`src/rtl/pipeline_run_ctrl_pkg.sv`:
```
// Shared pipeline definitions: run-control state encoding and the HALT opcode
// recognised by the ID-stage decoder that drives halt_detected.
package pipeline_run_ctrl_pkg;

   localparam logic [2:0] ST_IDLE_ENC      = 3'd0;
   localparam logic [2:0] ST_RUN_ENC       = 3'd1;
   localparam logic [2:0] ST_WAIT_STEP_ENC = 3'd2;
   localparam logic [2:0] ST_STEP_ENC      = 3'd3;
   localparam logic [2:0] ST_DRAIN_ENC     = 3'd4;
   localparam logic [2:0] ST_HALTED_ENC    = 3'd5;

   typedef enum logic [2:0] {
      ST_IDLE      = ST_IDLE_ENC,
      ST_RUN       = ST_RUN_ENC,
      ST_WAIT_STEP = ST_WAIT_STEP_ENC,
      ST_STEP      = ST_STEP_ENC,
      ST_DRAIN     = ST_DRAIN_ENC,
      ST_HALTED    = ST_HALTED_ENC
   } run_state_t;

   // Primary opcode field (instr[31:26]) reserved for HALT.
   localparam logic [5:0] HALT_OPCODE = 6'b111111;

   // Used by the ID decoder to raise halt_detected.
   function automatic logic is_halt(input logic [31:0] instr);
      return (instr[31:26] == HALT_OPCODE);
   endfunction

endpackage

```
`src/rtl/pipeline_run_ctrl_sat_counter.sv`:
```
// Saturating up-counter with synchronous clear; clear wins over increment.
module sat_counter #(
   parameter int B = 32
) (
   input  logic         clk,
   input  logic         reset,
   input  logic         clr,
   input  logic         inc,
   output logic [B-1:0] count
);

   // Count enabled cycles, sticking at all-ones instead of wrapping.
   always_ff @(posedge clk or posedge reset) begin
      if (reset) begin
         count <= '0;
      end else if (clr) begin
         count <= '0;
      end else if (inc && (count != {B{1'b1}})) begin
         count <= count + B'(1);
      end
   end

endmodule

```
`src/rtl/pipeline_run_ctrl.sv`:
```
// Run controller for the 5-stage pipeline: continuous / single-step
// sequencing, HALT drain, and enabled-cycle counting for the debug unit.
module pipeline_run_ctrl
   import pipeline_run_ctrl_pkg::*;
#(
   parameter int B     = 32,
   parameter int DEPTH = 4
) (
   input  logic         clk,
   input  logic         reset,
   input  logic         start,
   input  logic         mode_step,
   input  logic         step_req,
   input  logic         halt_detected,
   output logic         pipe_en,
   output logic         fetch_en,
   output logic         busy,
   output logic         halted,
   output logic [B-1:0] cycle_count
);

   localparam int DCW = ($clog2(DEPTH + 1) < 1) ? 1 : $clog2(DEPTH + 1);

   run_state_t     state, state_nxt;
   logic [DCW-1:0] drain_cnt, drain_cnt_nxt;
   logic           step_req_q;
   logic           step_edge;
   logic           start_acc;

   assign step_edge = step_req & ~step_req_q;
   assign start_acc = start & ((state == ST_IDLE) || (state == ST_HALTED));

   // State, drain countdown and step_req history registers.
   always_ff @(posedge clk or posedge reset) begin
      if (reset) begin
         state      <= ST_IDLE;
         drain_cnt  <= '0;
         step_req_q <= 1'b0;
      end else begin
         state      <= state_nxt;
         drain_cnt  <= drain_cnt_nxt;
         step_req_q <= step_req;
      end
   end

   // Next-state logic; DEPTH-1 is loaded so DRAIN lasts exactly DEPTH cycles.
   always_comb begin
      state_nxt     = state;
      drain_cnt_nxt = drain_cnt;
      unique case (state)
         ST_IDLE, ST_HALTED: begin
            if (start) state_nxt = mode_step ? ST_WAIT_STEP : ST_RUN;
         end
         ST_RUN: begin
            if (halt_detected) begin
               state_nxt     = ST_DRAIN;
               drain_cnt_nxt = DCW'(DEPTH - 1);
            end
         end
         ST_WAIT_STEP: begin
            if (step_edge) state_nxt = ST_STEP;
         end
         ST_STEP: begin
            if (halt_detected) begin
               state_nxt     = ST_DRAIN;
               drain_cnt_nxt = DCW'(DEPTH - 1);
            end else begin
               state_nxt = ST_WAIT_STEP;
            end
         end
         ST_DRAIN: begin
            if (drain_cnt == '0) state_nxt = ST_HALTED;
            else drain_cnt_nxt = drain_cnt - DCW'(1);
         end
         default: begin
            state_nxt = ST_IDLE;
         end
      endcase
   end

   // Moore output decode straight from the state register.
   always_comb begin
      pipe_en  = (state == ST_RUN) || (state == ST_STEP) || (state == ST_DRAIN);
      fetch_en = (state == ST_RUN) || (state == ST_STEP);
      busy     = (state != ST_IDLE) && (state != ST_HALTED);
      halted   = (state == ST_HALTED);
   end

   sat_counter #(
      .B(B)
   ) u_cycle_cnt (
      .clk   (clk),
      .reset (reset),
      .clr   (start_acc),
      .inc   (pipe_en),
      .count (cycle_count)
   );

endmodule

```
`config.mk`:
```
export PLATFORM = ihp-sg13g2
export DESIGN_NAME = pipeline_run_ctrl
export DESIGN_NICKNAME = d
export VERILOG_FILES = /design/src/rtl/pipeline_run_ctrl_pkg.sv /design/src/rtl/pipeline_run_ctrl_sat_counter.sv /design/src/rtl/pipeline_run_ctrl.sv
export SDC_FILE = /design/constraint.sdc
export NUM_CORES = 1
export LEC_CHECK = 0
export BUFFER_PORTS_ARGS = -buffer_cell sg13g2_buf_4
export CELL_PAD_IN_SITES_DETAIL_PLACEMENT = 1
export CELL_PAD_IN_SITES_GLOBAL_PLACEMENT = 1
export CORE_ASPECT_RATIO = 1.1
export CORE_MARGIN = 35
export CORE_UTILIZATION = 48
export DETAILED_ROUTE_END_ITERATION = 10
export GPL_TIMING_DRIVEN = 0
export PLACE_DENSITY_LB_ADDON = 0.3
export SYNTH_ARGS = -nofsm -noshare
export SYNTH_HDL_FRONTEND = slang
export SYNTH_HIERARCHICAL = 1
export SYNTH_SLANG_ARGS = --single-unit
```
`constraint.sdc`:
```
create_clock -name clk -period 4.28 [get_ports clk]
set_input_delay 0.856 -clock clk [delete_from_list [all_inputs] [get_ports clk]]
set_output_delay 0.856 -clock clk [all_outputs]
set_load 0.02 [all_outputs]
```
`ihp-sg13g2_excerpts/config.mk`:
```
# Some lines of ihp-sg13g2/config.mk
# The design's config.mk overrides what is set with ?=.
export DONT_USE_CELLS += \
sg13g2_lgcp_1 \
sg13g2_sighold \
sg13g2_slgcp_1 \
sg13g2_dfrbp_2
export IO_PLACER_V ?= Metal2
export IO_PLACER_H ?= Metal3
export CORE_MARGIN ?= 17.5
export PLACE_DENSITY ?= 0.65
export MIN_ROUTING_LAYER    ?= Metal2
export MAX_ROUTING_LAYER    ?= Metal5
```
`ihp-sg13g2_excerpts/tech.lef`:
```
# Some lines of ihp-sg13g2/lef/sg13g2_tech.lef
LAYER Metal2
  TYPE ROUTING ;
  DIRECTION VERTICAL ;
  PITCH 0.48 ;
  WIDTH 0.20 ;
END Metal2
LAYER Metal3
  TYPE ROUTING ;
  DIRECTION HORIZONTAL ;
  PITCH 0.42 ;
  WIDTH 0.20 ;
END Metal3
LAYER Metal4
  TYPE ROUTING ;
  DIRECTION VERTICAL ;
  PITCH 0.48 ;
  WIDTH 0.20 ;
END Metal4
LAYER Metal5
  TYPE ROUTING ;
  DIRECTION HORIZONTAL ;
  PITCH 0.42 ;
  WIDTH 0.20 ;
END Metal5
# Some lines of ihp-sg13g2/lef/sg13g2_stdcell.lef
SITE CoreSite
  CLASS CORE ;
  SIZE 0.48 BY 3.78 ;
END CoreSite
```
`ihp-sg13g2_excerpts/setRC.tcl`:
```
# Some lines of ihp-sg13g2/setRC.tcl
# kohm/um and pF/um, for estimates until the routed wires are extracted.
set_layer_rc -layer Metal2 -resistance 2.53519E-03 -capacitance 1.69121E-04
set_layer_rc -layer Metal3 -resistance 1.54329E-03 -capacitance 1.82832E-04
set_layer_rc -layer Metal4 -resistance 6.31424E-04 -capacitance 1.66454E-04
set_layer_rc -layer Metal5 -resistance 6.84051E-04 -capacitance 8.57431E-05
set_wire_rc -signal -resistance 2.07259E-03 -capacitance 1.73072E-04
set_wire_rc -clock -resistance 2.48603E-03 -capacitance 1.44812E-04
```
`ihp-sg13g2_excerpts/cells.lib`:
```
/* Excerpt of the cell library that the flow read, with its values unchanged. Cells: for some kinds
   of gate, the type with the most total area after synthesis of run 1. Some cells of the worst
   setup path after layout of run 1 are included. Delay tables are given for some arcs of that path,
   cut to the rows and columns near its slews and loads. Where several tables fit an arc's edges,
   the slowest sets its delay; tables that set no delay on this path are left out. Other cells,
   attributes and tables are omitted. */
/* ihp-sg13g2/lib/sg13g2_stdcell_typ_1p20V_25C.lib */
library (sg13g2_stdcell_typ_1p20V_25C) {
  delay_model : table_lookup;
  capacitive_load_unit (1,pf);
  leakage_power_unit : "1pW";
  time_unit : "1ns";
  voltage_unit : "1V";
  nom_temperature : 25;
  nom_voltage : 1.2;
  operating_conditions (sg13g2_stdcell_typ_1p20V_25C) {
    process : 1;
    temperature : 25;
    voltage : 1.2;
  }
  lu_table_template (TIMING_DELAY_7x7ds1) {
    variable_1 : input_net_transition;
    variable_2 : total_output_net_capacitance;
  }
  cell (sg13g2_a21oi_1) {
    area : 9.072;
    cell_leakage_power : 114.477;
    pin (Y) {
      direction : "output";
      function : "!((A1*A2)+B1)";
    }
    pin (A1) {
      direction : "input";
      capacitance : 0.00301392;
    }
    pin (A2) {
      direction : "input";
      capacitance : 0.00304949;
    }
    pin (B1) {
      direction : "input";
      capacitance : 0.00287829;
    }
  }
  cell (sg13g2_buf_16) {
    area : 45.36;
    pin (X) {
      direction : "output";
      function : "A";
      timing () {
        related_pin : "A";
        timing_sense : positive_unate;
        timing_type : combinational;
        cell_rise (TIMING_DELAY_7x7ds1) {
          index_1 ("0.0186, 0.0966");
          index_2 ("0.001, 0.3744");
          values ( \
            "0.0559696, 0.129942", \
            "0.09361, 0.168776" \
          );
        }
      }
    }
    pin (A) {
      direction : "input";
      capacitance : 0.0170499;
    }
  }
  cell (sg13g2_dfrbpq_1) {
    area : 48.9888;
    cell_leakage_power : 510.516;
    pin (Q) {
      direction : "output";
      function : "IQ";
      timing () {
        related_pin : "CLK";
        timing_sense : non_unate;
        timing_type : rising_edge;
        cell_rise (TIMING_DELAY_7x7ds1) {
          index_1 ("0.0186, 0.0966");
          index_2 ("0.001, 0.0234, 0.039");
          values ( \
            "0.156312, 0.221556, 0.264872", \
            "0.193883, 0.259702, 0.303134" \
          );
        }
      }
    }
    pin (CLK) {
      direction : "input";
      capacitance : 0.00276968;
    }
    pin (D) {
      direction : "input";
      capacitance : 0.00141962;
    }
    pin (RESET_B) {
      direction : "input";
      capacitance : 0.00508666;
    }
    ff (IQ,IQN) {
      clear : "RESET_B'";
      clocked_on : "CLK";
      next_state : "D";
    }
  }
  cell (sg13g2_mux2_1) {
    area : 18.144;
    pin (X) {
      direction : "output";
      function : "(!S*A0)+(S*A1)";
      timing () {
        related_pin : "S";
        timing_sense : negative_unate;
        timing_type : combinational;
        when : "(A0 * !A1)";
        cell_fall (TIMING_DELAY_7x7ds1) {
          index_1 ("0.0966, 0.174");
          index_2 ("0.001, 0.0234");
          values ( \
            "0.171992, 0.237997", \
            "0.193266, 0.259153" \
          );
        }
      }
    }
    pin (A0) {
      direction : "input";
      capacitance : 0.00278055;
    }
    pin (A1) {
      direction : "input";
      capacitance : 0.00288461;
    }
    pin (S) {
      direction : "input";
      capacitance : 0.00505031;
    }
  }
  cell (sg13g2_nand2b_1) {
    area : 9.072;
    pin (Y) {
      direction : "output";
      function : "!(!A_N*B)";
      timing () {
        related_pin : "B";
        timing_sense : negative_unate;
        timing_type : combinational;
        cell_fall (TIMING_DELAY_7x7ds1) {
          index_1 ("0.0966, 0.174, 0.3294");
          index_2 ("0.001, 0.0234");
          values ( \
            "0.0611691, 0.167966", \
            "0.0754259, 0.198831", \
            "0.0940075, 0.24977" \
          );
        }
      }
    }
    pin (A_N) {
      direction : "input";
      capacitance : 0.00224218;
    }
    pin (B) {
      direction : "input";
      capacitance : 0.00302537;
    }
  }
  cell (sg13g2_nor2_1) {
    area : 7.2576;
    cell_leakage_power : 82.9235;
    pin (Y) {
      direction : "output";
      function : "!(A+B)";
    }
    pin (A) {
      direction : "input";
      capacitance : 0.00304068;
    }
    pin (B) {
      direction : "input";
      capacitance : 0.00291906;
    }
  }
  cell (sg13g2_nor3_1) {
    area : 9.072;
    pin (Y) {
      direction : "output";
      function : "!(A+B+C)";
      timing () {
        related_pin : "C";
        timing_sense : negative_unate;
        timing_type : combinational;
        cell_rise (TIMING_DELAY_7x7ds1) {
          index_1 ("0.0966, 0.174, 0.3294");
          index_2 ("0.001, 0.0234");
          values ( \
            "0.079928, 0.28532", \
            "0.0963977, 0.315647", \
            "0.11943, 0.375461" \
          );
        }
      }
    }
    pin (A) {
      direction : "input";
      capacitance : 0.00301098;
    }
    pin (B) {
      direction : "input";
      capacitance : 0.00302226;
    }
    pin (C) {
      direction : "input";
      capacitance : 0.00289876;
    }
  }
  cell (sg13g2_o21ai_1) {
    area : 9.072;
    cell_leakage_power : 126.64;
    pin (Y) {
      direction : "output";
      function : "!((A1+A2)*B1)";
    }
    pin (A1) {
      direction : "input";
      capacitance : 0.00337155;
    }
    pin (A2) {
      direction : "input";
      capacitance : 0.0033406;
    }
    pin (B1) {
      direction : "input";
      capacitance : 0.00320963;
    }
  }
  cell (sg13g2_or2_1) {
    area : 9.072;
    pin (X) {
      direction : "output";
      function : "(A+B)";
      timing () {
        related_pin : "A";
        timing_sense : positive_unate;
        timing_type : combinational;
        cell_rise (TIMING_DELAY_7x7ds1) {
          index_1 ("0.0966, 0.174");
          index_2 ("0.001, 0.0234, 0.039");
          values ( \
            "0.0935304, 0.160028, 0.203514", \
            "0.117497, 0.184864, 0.228309" \
          );
        }
      }
    }
    pin (A) {
      direction : "input";
      capacitance : 0.00246875;
    }
    pin (B) {
      direction : "input";
      capacitance : 0.00229712;
    }
  }
}
```
; Cells and area after synthesis of run 1, for the excerpt's cell types
[synth_cells_by_type]
columns = lib_cell, count, total_area_um2
row1 = dfrbpq_1, 39, 1910.6
row2 = o21ai_1, 24, 217.7
row3 = a21oi_1, 18, 163.3
row4 = nor2_1, 21, 152.4
row5 = nor3_1, 12, 108.9
row6 = mux2_1, 5, 90.7
row7 = buf_16, 1, 45.4
row8 = nand2b_1, 3, 27.2
row9 = or2_1, 2, 18.1
row10 = other types (25), 132, 1353.4
row11 = total, 257, 4087.7

; Worst setup path after layout of run 1, arc by arc
; Extracted parasitics: loads include the wires, and delays are computed at the effective capacitance, not at the whole load.
[layout_launch]
path_kind = reg-to-reg
launch_clock_arrival_ns = 0.2283
[layout_path_arcs]
columns = lib_cell, arc, edge_in_out, wire_delay_in_ns, in_slew_ns, load_cap_pF, cell_delay_ns, t_out_ns
row1 = dfrbpq_1, CLK -> Q, rise -> rise, 0.0000, 0.0419, 0.0177, 0.2163, 0.4446
row2 = buf_16, A -> X, rise -> rise, 0.0001, 0.0797, 0.0161, 0.0884, 0.5331
row3 = buf_1, A -> X, rise -> rise, 0.0002, 0.0210, 0.0369, 0.1539, 0.6871
row4 = nand2b_1, B -> Y, rise -> fall, 0.0003, 0.1556, 0.0110, 0.1250, 0.8125
row5 = nor2_1, B -> Y, fall -> rise, 0.0001, 0.0882, 0.0153, 0.1474, 0.9600
row6 = or2_1, A -> X, rise -> rise, 0.0001, 0.1471, 0.0252, 0.1813, 1.1414
row7 = nand4_1, D -> Y, rise -> fall, 0.0002, 0.1096, 0.0100, 0.1851, 1.3266
row8 = buf_8, A -> X, fall -> fall, 0.0001, 0.1514, 0.0147, 0.1227, 1.4494
row9 = nor4_2, B -> Y, fall -> rise, 0.0003, 0.0264, 0.0227, 0.2389, 1.6886
row10 = nand4_1, D -> Y, rise -> fall, 0.0007, 0.2659, 0.0262, 0.3601, 2.0495
row11 = nor3_1, C -> Y, fall -> rise, 0.0003, 0.3176, 0.0079, 0.1960, 2.2458
row12 = mux2_1, S -> X, rise -> fall, 0.0001, 0.1719, 0.0042, 0.2022, 2.4481
[layout_capture]
t_arrival_ns = 2.4481
required_time_ns = 4.3919
path_slack_ns = 1.9438

==> results of run 1 <==
==> metrics by stage <==
step	hold WS, ns	power (µW)	util [%]	area (µm²)	setup slack (ns)
floorplan	0.265	776	-	4090	2.16
global placement	0.288	877	58.8	4680	2.01
detailed placement	0.306	903	60.2	4800	2.00
CTS	0.317	1060	61.9	4940	1.98
global route	0.323	1110	61.9	4940	1.74
finish	0.310	1060	61.9	4940	1.94
==> kinds of logic after synthesis <==
group | share of synthesized area (%)
buf+inv | 5.73
simple gates | 32.5
compound gates | 11.4
mux | 2.22
flops | 46.7
xor+xnor | 1.42
==> power groups by stage <==
stage	clock [µW]	combinational, µW	sequential, µW
2_1_floorplan	0	189	587
3_3_place_gp	0	292	585
3_5_place_dp	0	317	587
4_1_cts	163	318	580
5_1_grt	176	348	584
6_report	160	314	581
==> worst max-delay path, stage by stage, from the launching register on <==
cell      delay, ns
dfrbpq_1       0.22
buf_16         0.09
buf_1          0.15
nand2b_1       0.13
nor2_1         0.15
or2_1          0.18
nand4_1        0.19
buf_8          0.12
nor4_2         0.24
nand4_1        0.36
nor3_1         0.20
mux2_1         0.20
==> cell usage after synthesis (all sizes together) <==
| master | n | area, µm² |
|---|---|---|
| o21ai | 24 | 218 |
| nor2b | 12 | 109 |
| or3 | 11 | 143 |
| nand3b | 2 | 25.4 |
| xnor2 | 4 | 58.1 |
| dfrbpq | 39 | 1910 |
| and4 | 4 | 59.9 |
| nand3 | 16 | 145 |
| a22oi | 4 | 43.4 |
| buf | 9 | 123 |
| nand4 | 13 | 142 |
| or4 | 7 | 103 |
| a21oi | 18 | 163 |
| or2 | 3 | 29.0 |
| nor2 | 21 | 152 |
| nor4 | 4 | 65.3 |
| and2 | 4 | 36.3 |
| a21o | 1 | 12.7 |
| nand2b | 3 | 27.2 |
| and3 | 4 | 50.8 |
| dlygate4sd1 | 2 | 29.0 |
| nor3 | 12 | 109 |
| nand2 | 18 | 131 |
| a221oi | 2 | 29.0 |
| mux2 | 5 | 90.7 |
| inv | 15 | 81.6 |
==> per-layer routing <==
layer   vias to the layer above  wire (µm)  global-route usage [%]
Metal3                       42       4050                    7.30
Metal4                        2        190                       0
Metal1                     1093          -                       -
Metal5                        -         25                       0
Metal2                     1027       5340                    13.2
==> flip-flops by register name (all words and copies together), names as in the netlist <==
register           cells
state                  3
drain_cnt              3
step_req_q             1
u_cycle_cnt/count     32
==> cell type report <==
| type | instances | area share, % |
|---|---|---|
| Sequential cell | 39 | 38.7 |
| Clock buffer | 9 | 2.65 |
| Timing Repair Buffer | 57 | 14.4 |
| Clock inverter | 1 | 0.110 |
| Buffer | 11 | 3.09 |
| Inverter | 15 | 1.65 |
| Multi-Input combinational cell | 192 | 39.4 |
==> cells in the final DEF, fill, tap and decap left out <==
cell           netlist  final
buf_4                0     50
dfrbpq_1            39     39
o21ai_1             24     24
nor2_1              21     21
buf_1                5     21
nand2_1             18     18
a21oi_1             18     18
inv_1               15     16
nand3_1             16     16
nand4_1             13     13
nor3_1              12     12
nor2b_1             12     12
or3_1                9      9
or4_1                6      6
mux2_1               5      5
xnor2_1              4      4
a22oi_1              4      4
and2_1               4      4
and3_1               4      4
nand2b_1             3      3
and4_1               3      3
buf_2                2      2
a221oi_1             2      2
or2_1                2      2
dlygate4sd1_1        2      2
or3_2                2      2
nor4_1               2      2
nor4_2               2      2
nand3b_1             2      2
buf_16               1      1
a21o_1               1      1
buf_8                1      1
and4_2               1      1
or4_2                1      1
or2_2                1      1
==> worst paths after layout <==
| kind | from | endpoint | slack [ns] |
|---|---|---|---|
| max | state[2] | u_cycle_cnt/count[24] | 1.94 |
| min | drain_cnt[2] | drain_cnt[2] | 0.31 |
| max reg2reg | state[2] | u_cycle_cnt/count[24] | 1.94 |
| min reg2reg | drain_cnt[2] | drain_cnt[2] | 0.31 |
| max in group asynchronous | reset | u_cycle_cnt/count[18] | 2.89 |
| min in group asynchronous | reset | drain_cnt[1] | 1.00 |
==> qor.txt, run 1 <==
Hold Vio Cnt, Final -> 0
Outcome -> complete, no violations
Port Buffers -> 41
Post-Syn Area -> 0.00409 mm²
Clock share of power -> 15.2%
First-pass GRT wire length -> 14900 µm
Fillers -> 534
Tap Count -> 0
Share of cells above drive strength 1 -> 18.8%
Post-synthesis sequential area ratio -> 46.7%
CTS tree -> built
Fin cells -> 324
Hold path depth -> 1
Startpoint types -> flop
Core Rows -> 24
Register area -> 0.00191 mm²
Clock Skews -> 0.00464 ns
Routed length per instance -> 29.7 µm
Chip width -> 158 µm
Combinational Power Share -> 29.8%
DR vias/cell -> 6.68
WP data required -> 4.39 ns
Post-synthesis to final-layout area growth -> 20.7%
Worst-margin pin slew -> 0.369 ns
RSZ-0062 raised after global routing -> false
Reg clk slew, reported paths -> 0.04 ns
Worst-skew pair later-pin latency -> 0.23 ns
Max-fanout violation count -> 0
Io pins -> 42
Maximum VDD drop -> 4.12 mV
Setup TNS -> 0 ns
Drt pass-1 iters -> 5
WL final -> 9610 µm
Final Slew Violations -> 0
CP max FO -> 8
Min Tclk post-route -> 2.34 ns
Max-slew headroom -> 85.3%
Switch Pwr -> 291 µW
Dpl cells -> 314
Lkg Pwr -> 0.185 µW
Cell Pwr Density -> 214 mW/mm²
Tcrit/Tclk final -> 54.6%
DR DRC count -> 0
Syn_area_per_cell -> 15.9 µm²
Cells after Synth -> 257
Post-CTS sizing -> 0
Hold-fix buffers, CTS -> 0
Starting Density -> 51.3%
Switching Share -> 27.6%
Vias in the first global route -> 2144
Core Area -> 0.00797 mm²
Final nets -> 331
Initial drt markers -> 166
H-tree levels -> 3
Overflow left after global routing -> 0
Max Cap Viol -> 0
Number of buffers created by CTS -> 9
Worst setup EP type -> flop
TritonCTS Sinks -> 39
Setup bufs post-CTS -> 0
Final Wtd Congestion -> 0.501
Multi-input gate area -> 0.00194 mm²
Root Driver -> buf_4
Number of synthesized register bits -> 39
Syn nets -> 263
ANT nets after route -> 0
Post-DP HPWL -> 7680 µm
Worst reg2reg path depth -> 11
Power Internal -> 764 µW
Hold crit path type -> flop to flop
Max clock buf depth -> 2
Die area -> 0.0264 mm²
Initial antenna violation count -> 0
Arrival time worst endpoint -> 2.45 ns
GR Util All Layers -> 5.00%
Sequential Power Share -> 55.0%
Max frequency -> 428 MHz
Ys Warns -> 4
# diodes -> 0
Setup CP Type -> flop to flop
Die height -> 167 µm
Routed via count -> 2164
Netlist cell types -> 34
Final setup fails -> 0
Largest net degree at the start of global routing -> 9
Power figures use the tool's default switching activity.
==> inputs of run 2 (changes only) <==
--- a/config.mk
+++ b/config.mk
@@ -5,12 +5,13 @@
 export SDC_FILE = /design/constraint.sdc
 export NUM_CORES = 1
 export LEC_CHECK = 0
+export ABC_AREA = 1
 export BUFFER_PORTS_ARGS = -buffer_cell sg13g2_buf_4
 export CELL_PAD_IN_SITES_DETAIL_PLACEMENT = 1
 export CELL_PAD_IN_SITES_GLOBAL_PLACEMENT = 1
 export CORE_ASPECT_RATIO = 1.1
 export CORE_MARGIN = 35
-export CORE_UTILIZATION = 48
+export CORE_UTILIZATION = 39
 export DETAILED_ROUTE_END_ITERATION = 10
 export GPL_TIMING_DRIVEN = 0
 export PLACE_DENSITY_LB_ADDON = 0.3
==> constraint.sdc (replaced) <==
create_clock -name clk -period 2 [get_ports clk]
set_input_delay 0.4 -clock clk [delete_from_list [all_inputs] [get_ports clk]]
set_output_delay 0.4 -clock clk [all_outputs]
set_load 0.02 [all_outputs]
==> run 2 against run 1 <==
Effect of this change:
- the run now ends with setup timing unresolved
- critical path type unchanged
- area after synthesis rose by 3.6%
- fmax is 33% lower
- register-to-register slack got worse by 3.4 ns
- largest cell class is now buffers
- combinational power rose to 8.2 times the previous value
==> qor.txt, run 2 <==
Outcome -> finished, violations left
Failing checks -> setup timing
Die area -> 0.0304 mm²
Reg clk slew, reported paths -> 0.05 ns
Max FFs per register -> 32
Hold path depth -> 1
Switching Share -> 37.2%
TritonCTS Sinks -> 39
Worst setup path startpoint -> u_cycle_cnt/count[2]
Power Internal -> 2900 µW
Max frequency -> 286 MHz
Cells after Synth -> 327
Core Area -> 0.0105 mm²
Routed via count -> 3529
Largest family of logic cells by synthesized area -> simple AND/OR/NAND/NOR gates
Place WS -> -1.71 ns
Final setup fails -> 32
Syn_area_per_cell -> 13.0 µm²
First-pass GRT wire length -> 26200 µm
WP data required -> 2.12 ns
Clock Skews -> 0.0148 ns
Port Buffers -> 41
H-tree levels -> 3
Metal4 WL post-DR -> 2380 µm
Worst reg2reg path depth -> 26
WL Metal3 -> 6850 µm
Most common cell in the synthesized netlist -> nand2_1
Tcrit/Tclk final -> 175%
Register area -> 0.00192 mm²
Hold Vio Cnt, Final -> 0
Max-slew headroom -> 88.9%
Final Wtd Congestion -> 0.484
DR top layer -> Metal5
Arrival time worst endpoint -> 3.62 ns
DR vias/cell -> 6.60
Switch Pwr -> 1720 µW
Core Rows -> 28
Post-synthesis sequential area ratio -> 45.1%
WL Metal2 -> 10300 µm
Final Slew Violations -> 0
R2R Setup Slk -> -1.50 ns
Vias in the first global route -> 3385
Largest area contributor in the netlist -> dfrbpq_1
CP max FO -> 8
Max clock buf depth -> 2
Die height -> 179 µm
# diodes -> 0
Chip width -> 169 µm
Hold crit path type -> primary input to flop
XOR/XNOR Fraction of Synth Area -> 0.685%
Clock share of power -> 9.4%
Tap Count -> 0
Maximum VDD drop -> 10.7 mV
Fillers -> 741
Root Driver -> buf_4
Largest net degree at the start of global routing -> 9
Lkg Pwr -> 0.208 µW
WL final -> 19500 µm
Yosys top cell area share -> 45.1%
Drt pass-1 iters -> 5
Worst-margin pin slew -> 0.277 ns
Worst setup EP type -> flop
Post-synthesis compound-gate area fraction -> 3.21%
Routed length per instance -> 36.5 µm
Max Cap Viol -> 0
Number of synthesized register bits -> 39
Sequential Power Share -> 34.5%
Overflow left after global routing -> 0
RR Endpoint -> u_cycle_cnt/count[6]
Max-fanout violation count -> 0
Min Tclk post-route -> 3.50 ns
Share of cells above drive strength 1 -> 29.5%
Most common cell after layout, fill and taps aside -> buf_1
Top FF cell, synth -> dfrbpq_1
Post-synthesis simple-gate area fraction -> 43.2%
Overall Power -> 4620 µW
Multi-input gate area -> 0.00223 mm²
ANT nets after route -> 0
Largest Register -> u_cycle_cnt/count
Setup CP Type -> flop to flop
Final nets -> 536
Combinational Power Share -> 56.1%
Top flop regs -> u_cycle_cnt/count: 32 flops, drain_cnt: 3 flops, state: 3 flops
Netlist cell types -> 21
Syn nets -> 333
Worst-skew pair later-pin latency -> 0.24 ns
Mux share of post-synthesis cell area -> 0%
Cell Pwr Density -> 668 mW/mm²
Startpoint types -> flop
Commonest non-fill, non-tap cells in the layout -> 143 x buf_1, 52 x buf_4, 50 x nand2_2
Post-synthesis to final-layout area growth -> 63.2%
Setup crit end -> u_cycle_cnt/count[6]
Starting Density -> 40.5%
CTS tree -> built
Initial antenna violation count -> 0
Final WS setup -> -1.50 ns
Post-synth top cells -> 86 x nand2_1, 39 x dfrbpq_1, 39 x inv_1
Worst R2R Start -> u_cycle_cnt/count[2]
RSZ-0062 raised after global routing -> true
Ys Warns -> 4
Number of buffers created by CTS -> 9
DR DRC count -> 0
GR Util All Layers -> 7.96%
Post-DP HPWL -> 8320 µm
Area contributors post-synth -> dfrbpq_1 45%, nand2_1 15%, nand3_1 7.7%, nor2_1 6.5%, nor3_1 6.2%
Io pins -> 42
Post-Syn Area -> 0.00424 mm²
HP Start -> step_req
Initial drt markers -> 255
## run 2: cell families (layout without fill, tap and decap cells)
logic type,Yosys count,in the layout
simple gates,217,217
buf+inv,54,262
flops,39,39
compound gates,15,15
xor+xnor,2,2
## run 2: worst min path at each step
stage / endpoint / slack [ns]
2_1_floorplan: drain_cnt[2] / 0.26
3_3_place_gp: drain_cnt[2] / 0.28
3_5_place_dp: drain_cnt[2] / 0.28
4_1_cts: step_req_q / 0.25
5_1_grt: step_req_q / 0.22
6_report: step_req_q / 0.26
## run 2: area by class of cell
| cell class | instances | share of cell area, % |
|---|---|---|
| timing repair buffer | 194 | 31.2 |
| clock inverter | 1 | 0.0787 |
| sequential | 39 | 27.7 |
| clock buffer | 15 | 2.52 |
| inverter | 43 | 3.70 |
| buffer | 9 | 2.60 |
| multi-input combinational | 234 | 32.2 |
## run 2: per-stage QoR
step                setup TNS [ns]  utilization, %  instance area [µm²]  instances  hold WS [ns]
finish                      -46.19            66.1                 6910        535         0.257
global route                -50.00            66.1                 6910        535         0.224
CTS                         -26.23            63.5                 6640        551         0.246
detailed placement          -49.01            48.4                 5070        386         0.279
global placement            -41.68            47.2                 4940        368         0.276
floorplan                   -22.79               -                 4340        327         0.259
## run 2: timing repair
item                                    4_1_cts  5_1_grt
pin swaps                                    25       26
resized for setup                            48       48
endpoints found under the setup margin       32       32
hold buffers                                  0        0
setup buffers                               165       20
## run 2: layer usage
layer / global-route usage, % / up-vias
Metal5: 0 / -
Metal4: 1.15 / 4
Metal3: 9.68 / 278
Metal2: 22.7 / 1751
Metal1: - / 1496
## run 2: power groups by stage
stage	clock (µW)	combinational, µW	sequential, µW
floorplan	0	744	1630
global placement	0	1300	1570
detailed placement	0	1420	1580
CTS	407	1910	1560
global route	466	2720	1610
finish	435	2590	1590
## run 2: worst max-delay path: stages, from the launching register on
cell and delay, ns:
dfrbpq_2 0.22, inv_1 0.09, nor3_2 0.11, buf_1 0.11
nand4_1 0.11, buf_2 0.12, nor3_2 0.10, nand4_1 0.17
buf_4 0.13, nor3_2 0.16, nand4_1 0.19, buf_2 0.14
nor3_2 0.11, nand4_1 0.15, buf_2 0.13, nor3_2 0.11
nand4_1 0.24, nor3_2 0.17, nand3_1 0.15, buf_2 0.12
nand2_2 0.07, nand2_2 0.10, buf_8 0.12, buf_16 0.08
buf_16 0.08, nand2_2 0.04, nand2_2 0.05
